**src/rtl/bch_pkg.sv**
```systemverilog
// Shared types and GF(2^m) helpers for the double-error-correcting BCH decoder.
package bch_pkg;

   localparam int unsigned GF_W = 16;
   typedef logic [GF_W-1:0] gf_wide_t;

   typedef enum logic [2:0] {
      ST_IDLE,
      ST_SYND,
      ST_KEY,
      ST_CHIEN,
      ST_DONE
   } state_t;

   // Number of locator roots the syndromes predict; CLS_FAIL has no valid pattern.
   typedef enum logic [1:0] {
      CLS_NONE = 2'd0,
      CLS_ONE  = 2'd1,
      CLS_TWO  = 2'd2,
      CLS_FAIL = 2'd3
   } err_class_t;

   // Shift-and-add multiply reduced by poly (poly carries the x^m term).
   function automatic gf_wide_t gf_mul(input gf_wide_t a, input gf_wide_t b,
                                       input int unsigned m, input gf_wide_t poly);
      gf_wide_t acc;
      gf_wide_t x;
      gf_wide_t top;
      acc = '0;
      x   = a;
      top = gf_wide_t'(1) << m;
      for (int unsigned i = 0; i < GF_W - 1; i++) begin
         if (i < m) begin
            if (((b >> i) & gf_wide_t'(1)) != '0) acc ^= x;
            x = x << 1;
            if ((x & top) != '0) x ^= poly;
         end
      end
      return acc;
   endfunction

   function automatic gf_wide_t gf_alpha_pow(input int unsigned k, input int unsigned m,
                                             input gf_wide_t poly);
      gf_wide_t x;
      x = gf_wide_t'(1);
      for (int unsigned i = 0; i < k; i++) x = gf_mul(x, gf_wide_t'(2), m, poly);
      return x;
   endfunction

endpackage

```
**src/rtl/bch_dec_t2_gf_mult.sv**
```systemverilog
// Combinational M-bit GF(2^M) multiplier.
module gf_mult
   import bch_pkg::*;
#(
   parameter int unsigned M         = 4,
   parameter int unsigned PRIM_POLY = 'h13
) (
   input  logic [M-1:0] a,
   input  logic [M-1:0] b,
   output logic [M-1:0] p_c
);

   localparam gf_wide_t POLY = gf_wide_t'(PRIM_POLY);

   always_comb p_c = M'(gf_mul(gf_wide_t'(a), gf_wide_t'(b), M, POLY));

endmodule

```
**src/rtl/bch_dec_t2.sv**
```systemverilog
// Double-error-correcting binary BCH decoder: serial syndromes, division-free
// locator, fixed-length Chien search, one word in flight.
module bch_dec_t2
   import bch_pkg::*;
#(
   parameter  int unsigned M         = 4,
   parameter  int unsigned PRIM_POLY = 'h13,
   parameter  int unsigned K         = 7,
   localparam int unsigned N         = (1 << M) - 1
) (
   input  logic         clk,
   input  logic         rst_n,
   input  logic         in_valid,
   output logic         in_ready,
   input  logic [N-1:0] in_data,
   output logic         out_valid,
   input  logic         out_ready,
   output logic [N-1:0] out_data,
   output logic [K-1:0] out_msg,
   output logic [1:0]   out_nerr,
   output logic         out_fail
);

   localparam gf_wide_t     POLY   = gf_wide_t'(PRIM_POLY);
   localparam gf_wide_t     ALPHA1 = gf_alpha_pow(1, M, POLY);
   localparam gf_wide_t     ALPHA2 = gf_alpha_pow(2, M, POLY);
   localparam gf_wide_t     ALPHA3 = gf_alpha_pow(3, M, POLY);
   localparam logic [M-1:0] LAST   = M'(N - 1);

   state_t       state, state_nxt;
   err_class_t   cls, cls_key_c;
   logic [M-1:0] cnt;
   logic [N-1:0] word, orig;
   logic [M-1:0] s1, s3, a, b, c;
   logic [1:0]   nroot, nroot_nxt_c;
   logic [M-1:0] s1_sq_c, s1_cu_c, c_key_c, s1_hor_c, s3_hor_c, a_step_c, b_step_c;
   logic         r_bit_c, hit_c, fail_c;
   logic [N-1:0] word_flip_c;

   gf_mult #(.M(M), .PRIM_POLY(PRIM_POLY)) u_sq (.a(s1),      .b(s1), .p_c(s1_sq_c));
   gf_mult #(.M(M), .PRIM_POLY(PRIM_POLY)) u_cu (.a(s1_sq_c), .b(s1), .p_c(s1_cu_c));

   // Horner syndrome update, highest-order received bit first.
   assign r_bit_c  = word[cnt];
   assign s1_hor_c = M'(gf_mul(gf_wide_t'(s1), ALPHA1, M, POLY)) ^ M'(r_bit_c);
   assign s3_hor_c = M'(gf_mul(gf_wide_t'(s3), ALPHA3, M, POLY)) ^ M'(r_bit_c);
   assign c_key_c  = s3 ^ s1_cu_c;

   always_comb begin
      cls_key_c = CLS_TWO;
      if (s1 == '0)          cls_key_c = (s3 == '0) ? CLS_NONE : CLS_FAIL;
      else if (c_key_c == '0) cls_key_c = CLS_ONE;
   end

   // Locator S1 + S1^2 x + C x^2 scaled by alpha^(2i); a zero sum marks position i.
   assign a_step_c    = M'(gf_mul(gf_wide_t'(a), ALPHA2, M, POLY));
   assign b_step_c    = M'(gf_mul(gf_wide_t'(b), ALPHA1, M, POLY));
   assign hit_c       = ((a ^ b ^ c) == '0) && ((a | b) != '0);
   assign word_flip_c = word ^ (N'(hit_c) << cnt);
   assign nroot_nxt_c = (hit_c && (nroot != 2'd3)) ? nroot + 2'd1 : nroot;
   assign fail_c      = (cls == CLS_FAIL) || (nroot_nxt_c != 2'(cls));

   assign out_msg = out_data[N-1:N-K];

   always_ff @(posedge clk or negedge rst_n) begin
      if (!rst_n) state <= ST_IDLE;
      else        state <= state_nxt;
   end

   always_comb begin
      state_nxt = state;
      case (state)
         ST_IDLE:  if (in_valid) state_nxt = ST_SYND;
         ST_SYND:  if (cnt == '0) state_nxt = ST_KEY;
         ST_KEY:   state_nxt = ST_CHIEN;
         ST_CHIEN: if (cnt == LAST) state_nxt = ST_DONE;
         ST_DONE:  if (out_ready) state_nxt = ST_IDLE;
         default:  state_nxt = ST_IDLE;
      endcase
   end

   always_ff @(posedge clk or negedge rst_n) begin
      if (!rst_n) begin
         in_ready  <= 1'b1;
         out_valid <= 1'b0;
         out_data  <= '0;
         out_nerr  <= '0;
         out_fail  <= 1'b0;
         cnt       <= '0;
         word      <= '0;
         orig      <= '0;
         s1        <= '0;
         s3        <= '0;
         a         <= '0;
         b         <= '0;
         c         <= '0;
         nroot     <= '0;
         cls       <= CLS_NONE;
      end else begin
         in_ready  <= (state_nxt == ST_IDLE);
         out_valid <= (state_nxt == ST_DONE);
         case (state)
            ST_IDLE: begin
               if (in_valid) begin
                  word <= in_data;
                  orig <= in_data;
                  s1   <= '0;
                  s3   <= '0;
                  cnt  <= LAST;
               end
            end
            ST_SYND: begin
               s1  <= s1_hor_c;
               s3  <= s3_hor_c;
               cnt <= cnt - M'(1);
            end
            ST_KEY: begin
               a     <= s1;
               b     <= s1_sq_c;
               c     <= c_key_c;
               cls   <= cls_key_c;
               nroot <= '0;
               cnt   <= '0;
            end
            ST_CHIEN: begin
               a     <= a_step_c;
               b     <= b_step_c;
               word  <= word_flip_c;
               nroot <= nroot_nxt_c;
               cnt   <= cnt + M'(1);
               if (cnt == LAST) begin
                  out_data <= fail_c ? orig : word_flip_c;
                  out_nerr <= fail_c ? 2'd3 : nroot_nxt_c;
                  out_fail <= fail_c;
               end
            end
            default: ;
         endcase
      end
   end

endmodule

```
**config.mk**
```make
export PLATFORM = ihp-sg13g2
export DESIGN_NAME = bch_dec_t2
export DESIGN_NICKNAME = d
export VERILOG_FILES = /design/src/rtl/bch_pkg.sv /design/src/rtl/bch_dec_t2_gf_mult.sv /design/src/rtl/bch_dec_t2.sv
export SDC_FILE = /design/constraint.sdc
export NUM_CORES = 1
export LEC_CHECK = 0
export BUFFER_PORTS_ARGS = -buffer_cell sg13g2_buf_2
export CAP_MARGIN = 20
export CORE_MARGIN = 24
export CORE_UTILIZATION = 60
export DETAILED_ROUTE_END_ITERATION = 10
export PLACE_DENSITY = 0.83
export SETUP_SLACK_MARGIN = 0.15
export SLEW_MARGIN = 0
export SYNTH_ARGS = -nofsm -noshare
export SYNTH_HDL_FRONTEND = slang
export SYNTH_SLANG_ARGS = --single-unit
```
**constraint.sdc**
```tcl
create_clock -name clk -period 3.6 [get_ports clk]
set_input_delay 0.18 -clock clk [delete_from_list [all_inputs] [get_ports clk]]
set_output_delay 0.18 -clock clk [all_outputs]
set_load 0.05 [all_outputs]
```
==> impl_metrics.csv <==
group,metric,value,unit
run_status,status,"complete, but fails checks",
run_status,violations,"fanout limit",
timing,holdWs,0.0811,ns
cts,cts_buffer_depth,2,
timing,fin_crit,2.02,ns
global_routing,grt_max_degree,17,
layout,layout.nets,559,
global_routing,grt_pass1_wl,24700,um
layout,antennaDiodeCount,0,
route,drt_iter0_markers,223,
critical_path,critical_path_arrival,2.24,ns
critical_path,crit_slowest_cell,"dfrbpq_1",
layout,nFillCells,599,
timing,hold_viol_final,0,
cts,cts.sinks,80,
cts,cts_root_buf,"buf_4",
die,row_count,30,
yosys,yosysWarnings,1,
global_routing,antenna_found_initial,0,
global_routing,grt-ovfl-total,0,
power_and_ir_drop,p_leak,329,nW
timing,fin_crit_sh,0.562,
critical_path,crit_family,"simple AND/OR/NAND/NOR gates",
yosys,synth_seq_cells,80,
global_routing,use_metal3,0.122,
critical_path,crit_chain,"nor4_1 > nand2_1 > and4_1 > a221oi_1 > nand3b_1 > buf_1 > buf_1 > mux2_1 > mux2_1",
yosys,postSynthCellCount,478,
timing,finalMaxSlewViolations,0,
route,avgViaCountPerCell,6.78,
critical_path,end_kind,"flop",
layout,multiInputGateArea,3840,um2
route,wl,15400,um
route,drc,0,
cts,cts_setup_buffers,0,
yosys,synth_seq_area_share,0.479,
critical_path,start_kind,"flop",
critical_path,path_max_fanout,7,
yosys,synth_fp_nets,497,
cts,clkTransAtPathRegs,0.03,ns
cts,h-tree-depth,4,
die,io_pins,46,
yosys,yosysTopAreaCellShare,0.479,
yosys,postSynthAreaPerCell,17.1,um2
critical_path,required,3.81,ns
layout,area_growth,9.08,%
global_routing,top_usage_layer,"Metal2",
placed_design,io_buffers,45,
cts,cts_buffers,17,
timing,rsz0062_at_grt,"no",
timing,drv_fanout,1,
route,drt-wirelength-per-cell,28.7,um
layout,drive_gt1_frac,0.119,
layout,seqCellArea,3920,um2
layout,utilization,0.675,
yosys,yosysUniqueCellTypes,32,
yosys,synth_area_leaders,"dfrbpq_1 (48%), mux2_1 (8.4%), a21oi_1 (4.5%)",
cts,postCtsHoldBufs,0,
route,ant_nets,0,
cts,cts_tree,"built",
route,firstDrtPassIters,4,
yosys,synth_most_common_cell,"dfrbpq_1",
timing,slew_headroom,0.772,
placed_design,hpwlAfterDp,11700,um
yosys,synth_flop_cell,"dfrbpq_1",
die,die_area,27200,um2
die,coreArea,13200,um2
worst_hold_path,min_path_type,"input port to async pin",
critical_path,critPathMaxStageDelay,0.24,ns
timing,setup_violations,0,
yosys,synth.cells.most_frequent,"dfrbpq_1 (80), nand2_1 (43), a21oi_1 (41), buf_1 (41), o21ai_1 (41)",
placed_design,finalWeightedCongestion,0.476,
timing,fin_tns_setup,0,ns
global_routing,grt_usage,0.0800,
timing,tightest_slew,0.572,ns
route,vias,3650,
timing,fin_skew,0.00419,ns
yosys,synth_top_area_cell,"dfrbpq_1",
critical_path,worst-path-buf-inv,2,
cts,cts_resized,0,
die,tap_cells,0,
yosys,netlist_area,8190,um2
power_and_ir_drop,power_density,496,nW/um2
global_routing,grt_pass1_vias,3771,
cts,worstSkewPairLatency,0.33,ns
die,start_util,0.619,
die,die_h,165,um
die,die_x,165,um
power_and_ir_drop,power,0.00444,W
power_and_ir_drop,irDropWorstVdd,14.0,mV
global_routing,gr-usage-metal2,0.207,
flow_run,drv_cap,0,
critical_path,critPathKind,"flop to flop",
global_routing,use_metal4,0.00101,
timing,fmax,0.494,GHz
[cell families after synthesis]
| logic type | after synthesis | share of synthesized area |
|---|---|---|
| buffers and inverters | 57 | 0.0529 |
| flip-flops | 80 | 0.479 |
| XOR/XNOR | 41 | 0.0727 |
| multiplexers | 43 | 0.107 |
| AND/OR/NAND/NOR | 152 | 0.163 |
| AO/OA/AOI/OAI | 105 | 0.126 |
[per-layer routing]
metal	share of wire	vias up	wire, um
Metal1	-	1836	-
Metal5	0.00039	-	6
Metal4	0.040	2	623
Metal3	0.43	115	6650
Metal2	0.53	1697	8170
[final cells by class]
type / count / share of cell area
clock buffers: 17 / 0.0439
inverters: 12 / 0.00731
multi-input cells: 341 / 0.430
flip-flops and latches: 80 / 0.439
repair buffers: 88 / 0.0806
[where the power goes]
group / total (W) / switching [W] / internal, W
combinational: 0.00189 / 0.00106 / 0.000829
sequential: 0.00198 / 0.000228 / 0.00175
clock: 0.000562 / 0.000227 / 0.000335
[registers in the layout (all words and copies together) (netlist names), 4 cells and up]
signal and count:
orig 15, s1 4, c 4, word 15, b 4, s3 4
cnt 4, out_data 15, a 4
[metrics by stage]
stage | setup slack (ns) | instance area, um2 | std cells
6_report | 1.58 | 8930 | 538
2_1_floorplan | 2.16 | 8190 | 478
4_1_cts | 1.58 | 8930 | 538
5_1_grt | 1.43 | 8930 | 538
3_3_place_gp | 1.71 | 8540 | 521
3_5_place_dp | 1.65 | 8540 | 521
[placed cells by master, fill, tap and decap left out, drive strengths merged, types with 3 or more instances in the layout]
cell type | synthesis | final
nand3 | 6 | 6
xnor2 | 17 | 17
inv | 12 | 12
xor2 | 24 | 24
nor3 | 4 | 4
dfrbpq | 80 | 80
nor4 | 21 | 21
nor2b | 9 | 9
a21o | 16 | 16
nor2 | 28 | 28
and2 | 20 | 20
buf | 45 | 105
nand2b | 7 | 7
nand3b | 3 | 3
a21oi | 41 | 41
o21ai | 41 | 41
a22oi | 5 | 5
or2 | 3 | 3
mux2 | 38 | 38
nand2 | 44 | 44
mux4 | 5 | 5
[worst paths after layout]
kind	from	endpoint	slack [ns]	cells after the start
min reg2reg	out_nerr[1]	out_nerr[1]	0.31	2
min in group clk	in_valid	in_ready	0.08	3
max	a[3]	out_data[4]	1.58	9
min	rst_n	out_data[5]	0.08	1
max reg2reg	a[3]	out_data[4]	1.58	9
max in group asynchronous	rst_n	a[3]	2.50	5
(Power assumes the default switching activity.)
